===== config.mk =====
export PLATFORM = asap7
export DESIGN_NAME = renode_ahb_manager_core
export DESIGN_NICKNAME = d
export VERILOG_FILES = /design/src/rtl/renode_ahb_manager_core.sv
export SDC_FILE = /design/constraint.sdc
export NUM_CORES = 1
export LEC_CHECK = 0
export BUFFER_PORTS_ARGS = -buffer_cell BUFx2_ASAP7_75t_R
export CORE_MARGIN = 2
export CORE_UTILIZATION = 51
export CORNER = TC
export DETAILED_ROUTE_END_ITERATION = 16
export GPL_ROUTABILITY_DRIVEN = 1
export HOLD_SLACK_MARGIN = 3.0
export PLACE_DENSITY = 0.8
export SYNTH_ARGS = -nofsm -noshare
export SYNTH_HDL_FRONTEND = slang
export SYNTH_SLANG_ARGS = --single-unit

===== constraint.sdc =====
# times in ps, capacitances in fF
create_clock -name HCLK -period 431 [get_ports HCLK]
set_clock_uncertainty 5 [all_clocks]
set_input_delay 86.2 -clock HCLK [delete_from_list [all_inputs] [get_ports HCLK]]
set_output_delay 86.2 -clock HCLK [all_outputs]
set_load 1 [all_outputs]

===== src/rtl/renode_ahb_manager_core.sv =====
// AHB-Lite manager engine: turns a valid/ready request stream into single NONSEQ transfers.
// Define RENODE_AHB_MANAGER_PIPELINE_EN to overlap the next address phase with the current data phase.
module renode_ahb_manager_core #(
    parameter int unsigned ADDR_WIDTH = 32,
    parameter int unsigned DATA_WIDTH = 32
) (
    input  logic                  HCLK,
    input  logic                  HRESETn,
    input  logic                  req_valid,
    output logic                  req_ready,
    input  logic [ADDR_WIDTH-1:0] req_addr,
    input  logic                  req_write,
    input  logic [2:0]            req_size,
    input  logic [DATA_WIDTH-1:0] req_wdata,
    output logic                  rsp_valid,
    output logic [DATA_WIDTH-1:0] rsp_rdata,
    output logic                  rsp_error,
    output logic [ADDR_WIDTH-1:0] HADDR,
    output logic [1:0]            HTRANS,
    output logic                  HWRITE,
    output logic [2:0]            HSIZE,
    output logic [2:0]            HBURST,
    output logic [3:0]            HPROT,
    output logic                  HMASTLOCK,
    output logic [DATA_WIDTH-1:0] HWDATA,
    input  logic [DATA_WIDTH-1:0] HRDATA,
    input  logic                  HREADY,
    input  logic                  HRESP
);

    typedef enum logic [1:0] {
        HT_IDLE   = 2'b00,
        HT_NONSEQ = 2'b10
    } htrans_e;

    // Address slot (A): its fields drive HADDR/HWRITE/HSIZE directly.
    logic                  a_valid_q, a_valid_d;
    logic [ADDR_WIDTH-1:0] a_addr_q,  a_addr_d;
    logic                  a_write_q, a_write_d;
    logic [2:0]            a_size_q,  a_size_d;
    logic [DATA_WIDTH-1:0] a_wdata_q, a_wdata_d;
    htrans_e               htrans_q,  htrans_d;

    // Data slot (D) and response registers.
    logic                  d_valid_q, d_valid_d;
    logic                  d_write_q, d_write_d;
    logic [DATA_WIDTH-1:0] hwdata_q,  hwdata_d;
    logic                  rsp_valid_q, rsp_valid_d;
    logic [DATA_WIDTH-1:0] rsp_rdata_q, rsp_rdata_d;
    logic                  rsp_error_q, rsp_error_d;

    logic a_done;
    logic d_done;
    logic ready_raw;
    logic accept;

    assign a_done = a_valid_q && (htrans_q == HT_NONSEQ) && HREADY && !HRESP;
    assign d_done = d_valid_q && HREADY;

`ifdef RENODE_AHB_MANAGER_PIPELINE_EN
    logic d_err_first;
    assign d_err_first = d_valid_q && HRESP && !HREADY;
    assign ready_raw   = (!a_valid_q || a_done) && !d_err_first;
`else
    assign ready_raw   = !a_valid_q && (!d_valid_q || HREADY);
`endif

    assign req_ready = HRESETn && ready_raw;
    assign accept    = req_valid && req_ready;

    always_comb begin
        a_valid_d = a_valid_q;
        a_addr_d  = a_addr_q;
        a_write_d = a_write_q;
        a_size_d  = a_size_q;
        a_wdata_d = a_wdata_q;
        if (a_done) begin
            a_valid_d = 1'b0;
        end
        if (accept) begin
            a_valid_d = 1'b1;
            a_addr_d  = req_addr;
            a_write_d = req_write;
            a_size_d  = req_size;
            a_wdata_d = req_wdata;
        end

        // A pending slot stays on the bus until taken; a first ERROR cycle in D
        // pulls it to IDLE for one cycle and it is re-presented afterwards.
        htrans_d = a_valid_d ? HT_NONSEQ : HT_IDLE;
`ifdef RENODE_AHB_MANAGER_PIPELINE_EN
        if (d_err_first) begin
            htrans_d = HT_IDLE;
        end
`endif

        d_valid_d = d_valid_q;
        d_write_d = d_write_q;
        hwdata_d  = hwdata_q;
        if (d_done) begin
            d_valid_d = 1'b0;
        end
        if (a_done) begin
            d_valid_d = 1'b1;
            d_write_d = a_write_q;
            hwdata_d  = a_wdata_q;
        end

        rsp_valid_d = d_done;
        rsp_rdata_d = (d_done && !d_write_q) ? HRDATA : '0;
        rsp_error_d = d_done && HRESP;
    end

    always_ff @(posedge HCLK or negedge HRESETn) begin
        if (!HRESETn) begin
            a_valid_q   <= 1'b0;
            a_addr_q    <= '0;
            a_write_q   <= 1'b0;
            a_size_q    <= '0;
            a_wdata_q   <= '0;
            htrans_q    <= HT_IDLE;
            d_valid_q   <= 1'b0;
            d_write_q   <= 1'b0;
            hwdata_q    <= '0;
            rsp_valid_q <= 1'b0;
            rsp_rdata_q <= '0;
            rsp_error_q <= 1'b0;
        end else begin
            a_valid_q   <= a_valid_d;
            a_addr_q    <= a_addr_d;
            a_write_q   <= a_write_d;
            a_size_q    <= a_size_d;
            a_wdata_q   <= a_wdata_d;
            htrans_q    <= htrans_d;
            d_valid_q   <= d_valid_d;
            d_write_q   <= d_write_d;
            hwdata_q    <= hwdata_d;
            rsp_valid_q <= rsp_valid_d;
            rsp_rdata_q <= rsp_rdata_d;
            rsp_error_q <= rsp_error_d;
        end
    end

    assign HADDR     = a_addr_q;
    assign HWRITE    = a_write_q;
    assign HSIZE     = a_size_q;
    assign HTRANS    = htrans_q;
    assign HWDATA    = hwdata_q;
    assign HBURST    = 3'b000;
    assign HPROT     = 4'b0011;
    assign HMASTLOCK = 1'b0;
    assign rsp_valid = rsp_valid_q;
    assign rsp_rdata = rsp_rdata_q;
    assign rsp_error = rsp_error_q;

endmodule


; Word level (Yosys, flattened, before mapping)
; Index checks and enable logic that the tools add are counted.
[classes]
reduce_logical = 15
mux = 6
eq_ne = 1
[op_table]
columns = operator, count
row1 = 32-bit two-way mux, 1
row2 = 1-bit logical AND, 9
row3 = 1-bit logical NOT, 4
row4 = 1-bit two-way mux, 4
row5 = 2-bit equality test (second input constant), 1
row6 = 2-bit two-way mux, 1
row7 = 2-bit nonzero test, 1
row8 = 1-bit logical OR, 1
[word_totals]
elab_cells = 34
register_bits = 139

; Logic depth before layout (Yosys ltp)
; Gate-level depths: netlist of the first run.
[logic_depth]
word_depth = 7
mapped_depth = 6
ltp_nobuf = 3

; Worst setup path after synthesis of the first run
; No wires, ideal clock.
[synth_timing]
path_type = in2out
start = input port HRESETn
end = output port req_ready
arrival_ps = 175.0
path_buffers = 2
slack_ps = 164.8
path_stages = 3
cell_sequence = OA211x2 BUFx6f BUFx2
[synth_between]
elab_chain_len = 1
[synth_lines]
columns = item, line_no
row1 = from (decl), 8  ; input logic HRESETn,
row2 = 1-bit logical AND, 68  ; assign req_ready = HRESETn && ready_raw;
row3 = to (decl), 10  ; output logic req_ready,
; No other way between the ends.

==> impl_results.md, run 1 <==
- Count of state elements after synthesis: 137
- GRT Total Usage: 0.0835
- Fin nets: 974
- Cell count after synthesis: 537
- Fraction of layout cells with a size suffix above 1: 0.324
- Largest fanout on the critical path: 35
- Routed vias/inst: about 6
- First-pass GRT wire length: 3.01 mm
- Worst slack, placed: 109 ps
- Count of buffers added by post-CTS timing repair for setup: 0
- Die H: 16.9 um
- Maximum number of pins on one net before global-route repair: ~140
- Cells along the critical path: INVx1 -> BUFx3 -> BUFx2
- Clk Tree Root Cell: BUFx4_ASAP7_75t_R
- Placer's final routability congestion estimate: 0.567
- Worst path setup slack after routing: a little over 90 ps
- Register area: 51.9 sq um
- Starting Density: 0.523
- Later-pin clock latency in the skew report: 83 ps
- Maximum frequency from static timing analysis: 2960 MHz
- Die footprint: 287 sq um
- Placeable core region: 163 sq um
- Average footprint of a synthesized cell: 0.159 sq um
- Slowest cell on crit path: DFFASRHQNx1_ASAP7_75t_R
- Critical path data arrival time: 247 ps
- Hold violation total from the final report: 0
- Nature of the critical path startpoint: flop
- Total Negative Setup Slacks: 0 ps
- Slew Limit Fails: 0
- WS Path Type: flop to primary output
- Number of DRC violations after detailed routing: 0
- Average routed wire per standard cell: 2.02 um
- Vias after detailed routing: just under 6,000
- Count of routing violations after the opening detailed-route iteration: 183
- TritonCTS clock tree: done
- Result of the run: finished, final reports clean
- Peak supply drop: 4.83 mV
- # rows: 47
- Element type at the critical path end: primary output
- Placed wire-length estimate: approximately 1.5 mm
- Total number of clock tree sinks: 137
- Multi-input combinational cell area: 24.7 sq um
- First-pass iteration count of the detailed router: 3
- Min-delay worst type: input pin to asynchronous set/reset pin
- Slew Limit Headroom: 0.193
- Die X-Extent: approximately 17 um
- Clock buffer count from CTS: 17
- Actual transition at the worst max-transition pin: 258 ps
- P&R area growth vs syn: 31.2%
- Number of warning messages in the yosys log: 1
- Number of fill cells in the layout: 859
- Total of max-cap violations: 0
- Power density of the placed cells: 13,800 nW/um^2
- Sequential-to-total area share from yosys stat: 0.608
- Clk slew on worst S/H paths: 15 ps
- Total of hold buffers inserted after clock tree synthesis: 1
- Biggest cell delay along the critical path: 65 ps
- Post-DRT Antenna Nets: 0
- Vias in the first global route: about 5,600
- Tcrit/Tclk final: 0.785
- Routed WL: 1.97 mm
- Post-CTS Resized: 0
- Level count of the clock H-tree: 4
- Count of input and output buffers: 208
- Total congestion overflow: 0
- Maximum clock path buffer count: 2
- Synthesized cell area: 85.4 sq um
- Time the worst path needs with I/O delays and setup: 338 ps
- Unrepaired setup endpoints after global routing: no
- Static power due to leakage: 72.1 nW
- Diode count: 0
- Endpoint required time on the critical path: 340 ps
- Post-synthesis cell type count: 17
- Total of endpoints with negative setup slack in the final report: 0
- Io pins: ~220
==> metrics by stage <==
step                std cells  hold WS, ps  total power (W)  utilization  area (sq um)
floorplan                 681         50.3          0.00100            -          91.7
global placement          943         52.9          0.00117        0.654           107
detailed placement        943         53.1          0.00118        0.654           107
CTS                       976         6.13          0.00155        0.686           112
global route              976         3.47          0.00160        0.686           112
finish                    976         8.45          0.00154        0.686           112
==> state kept, by name (all words and copies together) (netlist names) <==
register and cells:
HADDR 32, HSIZE 3, rsp_error 1, a_valid_q 1
HWDATA 32, rsp_rdata 32, rsp_valid 1, d_valid_q 1
d_write_q 1, HWRITE 1, a_wdata_q 32
==> cells in the mapped netlist (all sizes together) <==
| cell | n | area [sq um] |
|---|---|---|
| AO21 | 69 | 6.04 |
| AND4 | 33 | 3.37 |
| INV | 106 | 4.64 |
| OR3 | 1 | 0.0875 |
| OA211 | 1 | 0.117 |
| DFFASRHQN | 137 | 51.9 |
| TIELO | 1 | 0.0437 |
| TIEHI | 1 | 0.0437 |
| AOI21 | 101 | 11.8 |
| AND3 | 2 | 0.175 |
| AND2 | 34 | 3.03 |
| BUF | 50 | 3.99 |
| OAI21 | 1 | 0.117 |
==> placed cells by master (no fill, tap or decap), types with 3 or more instances in the layout <==
cell	n
AND2x2_ASAP7_75t_R	33
AND4x1_ASAP7_75t_R	33
AO21x1_ASAP7_75t_R	69
AOI21x1_ASAP7_75t_R	101
BUFx10_ASAP7_75t_R	20
BUFx2_ASAP7_75t_R	208
BUFx3_ASAP7_75t_R	9
DFFASRHQNx1_ASAP7_75t_R	137
INVx1_ASAP7_75t_R	106
INVx3_ASAP7_75t_R	3
INVx4_ASAP7_75t_R	4
TIEHIx1_ASAP7_75t_R	139
TIELOx1_ASAP7_75t_R	7
==> kinds of logic (layout without fill, tap and decap cells) <==
family	count (synthesis)	count (layout)	share of synthesized area
compound gates	172	172	0.211
buf+inv	156	357	0.101
flops	137	137	0.608
other cells	2	146	0.00102
simple gates	70	70	0.0781
==> final timing paths <==
| path | startpoint | to | depth (start not counted) | slack [ps] |
|---|---|---|---|---|
| hold reg to reg | HWDATA[29] | HWDATA[29] | 1 | 52 |
| hold / removal | HRESETn | HADDR[0] | 2 | 8 |
| setup reg to reg | d_valid_q | a_wdata_q[11] | 3 | 177 |
| max in group asynchronous | HRESETn | a_wdata_q[11] | 3 | 275 |
| min in group HCLK | HRDATA[4] | rsp_rdata[4] | 2 | 18 |
| setup / recovery | a_valid_q | HTRANS[1] | 3 | 93 |
==> where the power goes <==
group          leakage, nW  switching [W]  internal, W  total [W]
Clock                 7.57       0.000149     0.000226   0.000375
Combinational         41.6       0.000245     0.000250   0.000495
Sequential            22.9       0.000118     0.000554   0.000672
Total                 72.1       0.000513      0.00103    0.00154
==> worst max-delay path, delay by kind of cell (launching register included) <==
kind                   cells  cell delay, ps
flip-flops                 1              65
buffers and inverters      3              98
==> layer usage <==
metal	track usage	vias to the layer above	routed length [um]
M3	0.148	486	850
M4	0.0639	114	344
M1	-	2224	-
M2	0.167	3120	641
M5	0.0389	0	134
M6	0	0	0
M7	0	-	0
==> cell type report <==
type / instances / share of cell area
flip-flops and latches: 137 / 0.464
clock inverters: 8 / 0.00599
repair buffers: 219 / 0.145
clock buffers: 24 / 0.0412
multi-input cells: 242 / 0.221
tie cells: 146 / 0.0570
well taps: 94 / 0.0245
inverters: 106 / 0.0414
Power figures use the tool's default switching activity.
==> run 2, diff against run 1 <==
==> constraint.sdc (replaced) <==
# times in ps, capacitances in fF
create_clock -name HCLK -period 330 [get_ports HCLK]
set_clock_uncertainty 5 [all_clocks]
set_input_delay 66 -clock HCLK [delete_from_list [all_inputs] [get_ports HCLK]]
set_output_delay 66 -clock HCLK [all_outputs]
set_load 1 [all_outputs]
==> run 2 against run 1 <==
  * First-iteration DRC count grew 31%
  * Utilization is 4.7 points higher
  * Global-route usage increased by 0.70 points
  * Die area is the same
  * Clock power up 29%
  * Routed wire length rose by 7.6%
  * Via count is 8.1% higher
  * Combinational power rose by 37%
  * Critical path type unchanged
==> impl_results.md, run 2 (synthesis results as in run 1) <==
- Min-delay worst type: input pin to flop
- Maximum number of pins on one net before global-route repair: 138
- Placeable core region: 163 sq um
- Starting Density: 0.523
- Die footprint: 287 sq um
- Result of the run: finished, final reports clean
- Peak supply drop: 5.34 mV
- Static power due to leakage: 79.3 nW
- Vias after detailed routing: 6,423
- Nature of the critical path startpoint: flop
- Routed WL: 2.12 mm
- Util after Layout: 0.733
- Number of fill cells in the layout: around 740
- Vias in the first global route: 6,337
- Sw frac: 0.335
- Post-DRT Antenna Nets: 0
- Post-CTS Resized: 0
- First-pass GRT wire length: around 3.3 mm
- Diode count: 0
- Maximum frequency from static timing analysis: roughly 3200 MHz
- GRT Total Usage: 0.0905
- Count of input and output buffers: around 210
- Total of max-cap violations: 0
- Critical path data arrival time: between 200 and 250 ps
- Endpoint required time on the critical path: 259 ps
- Fraction of power consumed by combinational cells: 0.333
- Routed vias/inst: between 5 and 6
- Clk slew on worst S/H paths: between 15 and 20 ps
- Multi-input combinational cell area: roughly 25 sq um
- Number of DRC violations after detailed routing: 0
- Die X-Extent: 16.9 um
- Total of endpoints with negative setup slack in the final report: 0
- Later-pin clock latency in the skew report: about 84 ps
- Commonest cells after routing, fill and taps aside: 308 x BUFx2_ASAP7_75t_R, 139 x TIEHIx1_ASAP7_75t_R, 137 x DFFASRHQNx1_ASAP7_75t_R
- Unrepaired setup endpoints after global routing: no
- Clock network power share: 0.237
- Level count of the clock H-tree: 4
- Most common library cell in the layout ignoring fill and taps: BUFx2_ASAP7_75t_R
- Slew Limit Headroom: 0.203
- Power density of the placed cells: 17,000 nW/um^2
- Element type at the critical path end: primary output
- Count of routing violations after the opening detailed-route iteration: 240
- Internal power: 0.00135 W
- Time the worst path needs with I/O delays and setup: 317 ps
- Total Negative Setup Slacks: 0 ps
- Hold violation total from the final report: 0
- Io pins: roughly 220
- P&R area growth vs syn: 40.1%
- Net switching power: 0.000682 W
- First-pass iteration count of the detailed router: 4
- Clk Tree Root Cell: BUFx4_ASAP7_75t_R
- TritonCTS clock tree: done
- Standard cell area after detailed placement: 107 sq um
- Maximum clock path buffer count: 2
- Largest fanout on the critical path: 11
- WS Path Type: flop to primary output
- Slew Limit Fails: 0
- Final std cell area, no fill: roughly 120 sq um
- Register area: ~52 sq um
- Actual transition at the worst max-transition pin: 255 ps
- Fraction of layout cells with a size suffix above 1: 0.395
- # rows: 47
- Tcrit/Tclk final: 0.960
- R2r worst-path depth: 3
- Count of buffers added by post-CTS timing repair for setup: 0
- Placer's final routability congestion estimate: roughly 0.56
- Placed wire-length estimate: between 1.5 and 2 mm
- Die H: 16.9 um
- Clock buffer count from CTS: 17
- Average routed wire per standard cell: 1.96 um
- Total congestion overflow: 0
- Total number of clock tree sinks: 137
- Cell depth of the worst min-delay path: 3
- Power Total: 0.00204 W
- Fin nets: 1,078
- Sequential fraction of design power: 0.430
## run 2: layout make-up
| class | instances | share of cell area |
|---|---|---|
| Sequential cell | 137 | 0.434 |
| Multi-Input combinational cell | 242 | 0.207 |
| Timing Repair Buffer | 323 | 0.201 |
| Tie cell | 146 | 0.0534 |
| Inverter | 106 | 0.0388 |
| Clock buffer | 23 | 0.0371 |
| Tap cell | 94 | 0.0229 |
| Clock inverter | 8 | 0.00585 |
## run 2: power by group through the flow
stage	Clock, W	Sequential [W]	Combinational, W
4_1_cts	0.000485	0.000877	0.000682
2_1_floorplan	0	0.000864	0.000447
3_3_place_gp	0	0.000880	0.000648
6_report	0.000482	0.000876	0.000678
3_5_place_dp	0	0.000887	0.000659
5_1_grt	0.000500	0.000889	0.000722
## run 2: critical path, cell delays in order (launching register included)
cell and delay [ps]:
DFFASRHQNx1_ASAP7_75t_R 70, OA211x2_ASAP7_75t_R 58, BUFx2_ASAP7_75t_R 33
## run 2: layer usage
metal,wire (um),vias to the layer above,GRT usage
M2,680,3371,0.181
M7,0,-,0
M5,132,2,0.0385
M1,-,2431,-
M3,993,494,0.176
M6,0,0,0
M4,311,125,0.0524
## run 2: repair_timing
item | CTS | global route
setup endpoints to repair | 0 | 1
endpoints found under the hold margin | 101 | 0
hold buffers | 101 | 0
## run 2: worst paths after layout
path / start / end / slack, ps
max in group asynchronous: HRESETn / rsp_rdata[21] / 213
min in group asynchronous: HRESETn / a_valid_q / 23
worst max-delay path: d_valid_q / req_ready / 13
worst max register to register: d_valid_q / HADDR[24] / 49
worst min register to register: HWDATA[16] / HWDATA[16] / 52
worst min-delay path: req_addr[5] / HADDR[5] / 14
## run 2: metrics by stage
| stage | cells | setup WS (ps) | hold WS (ps) |
|---|---|---|---|
| 2_1_floorplan | 681 | 101 | 39.8 |
| 3_3_place_gp | 947 | 51.6 | 52.9 |
| 3_5_place_dp | 947 | 44.9 | 53.4 |
| 4_1_cts | 1079 | 7.49 | 11.5 |
| 5_1_grt | 1079 | 1.45 | 7.63 |
| 6_report | 1079 | 13.2 | 13.5 |
==> run 3, diff against run 2 <==
--- a/config.mk
+++ b/config.mk
@@ -12,6 +12,7 @@
 export DETAILED_ROUTE_END_ITERATION = 16
 export GPL_ROUTABILITY_DRIVEN = 1
 export HOLD_SLACK_MARGIN = 3.0
+export MAX_ROUTING_LAYER = M5
 export PLACE_DENSITY = 0.8
 export SYNTH_ARGS = -nofsm -noshare
 export SYNTH_HDL_FRONTEND = slang
==> run 3 against run 2 <==
  * Cell count up 0.93%
  * Power is 1.1% higher
  * Maximum frequency about the same
  * Largest power group unchanged
==> impl_results.md, run 3 (synthesis results as in run 1) <==
- Result of the run: finished, final reports clean
- Maximum clock path buffer count: 2
- Tcrit/Tclk final: 0.960
- Endpoint required time on the critical path: around 260 ps
- Clk Tree Root Cell: BUFx4_ASAP7_75t_R
- Level count of the clock H-tree: 4
- Placed wire-length estimate: 1.53 mm
- Post-Place Cells: 947
- Routed vias/inst: between 6 and 7
- WS Path Type: flop to primary output
- # rows: 47
- Critical path data arrival time: ~250 ps
- Total of endpoints with negative setup slack in the final report: 0
- Min-delay worst type: input pin to flop
- Largest fanout on the critical path: 9
- Fraction of layout cells with a size suffix above 1: 0.401
- Power density of the placed cells: about 17,000 nW/um^2
- Clk slew on worst S/H paths: 16 ps
- Later-pin clock latency in the skew report: 83 ps
- R2R Path Start: d_valid_q
- Vias after detailed routing: 6,616
- Clock buffer count from CTS: 17
- First-pass GRT wire length: 3.28 mm
- Total number of clock tree sinks: 137
- Time the worst path needs with I/O delays and setup: 317 ps
- Total Negative Setup Slacks: 0 ps
- Hold violation total from the final report: 0
- Average routed wire per standard cell: roughly 2.0 um
- Die footprint: 287 sq um
- Static power due to leakage: 80.7 nW
- Io pins: 218
- Maximum number of pins on one net before global-route repair: about 140
- Standard cell area after detailed placement: approximately 110 sq um
- Actual transition at the worst max-transition pin: 258 ps
- Nature of the critical path startpoint: flop
- First-pass iteration count of the detailed router: 3
- Element type at the critical path end: primary output
- Worst slack, placed: 43.2 ps
- Commonest cells after routing, fill and taps aside: 307 x BUFx2_ASAP7_75t_R, 139 x TIEHIx1_ASAP7_75t_R, 137 x DFFASRHQNx1_ASAP7_75t_R
- Cells along the critical path: OA211x2 -> BUFx6f -> BUFx2
- Die H: 16.9 um
- Placer's final routability congestion estimate: 0.600
- Slack of the worst reg-to-reg path: between 40 and 50 ps
- P&R area growth vs syn: 41.1%
- Slew Limit Headroom: 0.195
- Diode count: 0
- Biggest cell delay along the critical path: between 60 and 70 ps
- Count of input and output buffers: approximately 210
- TritonCTS clock tree: done
- Post-CTS Resized: 0
- Final std cell area, no fill: 120 sq um
- Total of max-cap violations: 0
- Unrepaired setup endpoints after global routing: no
- GRT Total Usage: 0.118
- Number of DRC violations after detailed routing: 0
- Critical hold path startpoint: req_addr[13]
- Final non-filler cell total: 1,089
- Peak supply drop: between 4 and 5 mV
- Routed WL: 2.14 mm
- Placeable core region: 163 sq um
- Maximum frequency from static timing analysis: about 3200 MHz
- Count of routing violations after the opening detailed-route iteration: 139
- Worst path setup slack after routing: 13.1 ps
- Slew Limit Fails: 0
- Startpoint of the most critical setup path: a_valid_q
- Total congestion overflow: 0
- Fin nets: 1,087
- Slowest cell on crit path: DFFASRHQNx1_ASAP7_75t_R
- Post-DRT Antenna Nets: 0
- Die X-Extent: 16.9 um
- Most common library cell in the layout ignoring fill and taps: BUFx2_ASAP7_75t_R
- Vias in the first global route: around 6,300
- Util after Layout: 0.739
- Starting Density: 0.523
-- run 3: changes by cell type in the layout (fill, tap and decap cells not counted), sizes merged --
cell and delta:
INV +1, BUF +9
-- run 3: layout make-up --
type	count	area [sq um]
Sequential cell	137	51.9
Fill cell	718	42.6
Timing Repair Buffer	332	24.9
Multi-Input combinational cell	242	24.7
Tie cell	146	6.39
Inverter	106	4.64
Clock buffer	23	4.48
Tap cell	94	2.74
Clock inverter	9	0.729
-- run 3: through the flow --
stage / hold slack (ps) / total power, W
2_1_floorplan: 39.8 / 0.00131
3_3_place_gp: 52.9 / 0.00153
3_5_place_dp: 53.5 / 0.00155
4_1_cts: 12.1 / 0.00205
5_1_grt: 8.35 / 0.00213
6_report: 14.0 / 0.00206
-- run 3: power by group --
part           total, W  switching, W  internal, W
registers      0.000880      0.000157     0.000723
clock network  0.000483      0.000195     0.000288
logic          0.000697      0.000339     0.000358
-- run 3: metal layers --
metal / routed length [um] / track usage
M2: 681 / 0.181
M3: 999 / 0.177
M4: 336 / 0.0528
M5: 125 / 0.0361
M6: 0 / -
M7: 0 / -
-- run 3: what timing repair did --
item                       4_1_cts  5_1_grt
hold endpoints to repair       101        0
hold buffers                   101        0
setup endpoints to repair        1        1
setup buffers                    1        8
pin swaps                        1        1
-- run 3: final timing paths --
kind | end | cells after the start
worst max-delay path | req_ready | 3
min in group asynchronous | d_valid_q | 2
worst min-delay path | HADDR[13] | 3
worst min register to register | HWDATA[17] | 1
worst max register to register | HADDR[23] | 4
max in group asynchronous | rsp_rdata[15] | 2
-- run 3: critical path: cells and delay by family, from the launching register on --
family,cells,cell delay [ps]
compound gates,1,51
buf+inv,2,45
flops,1,65
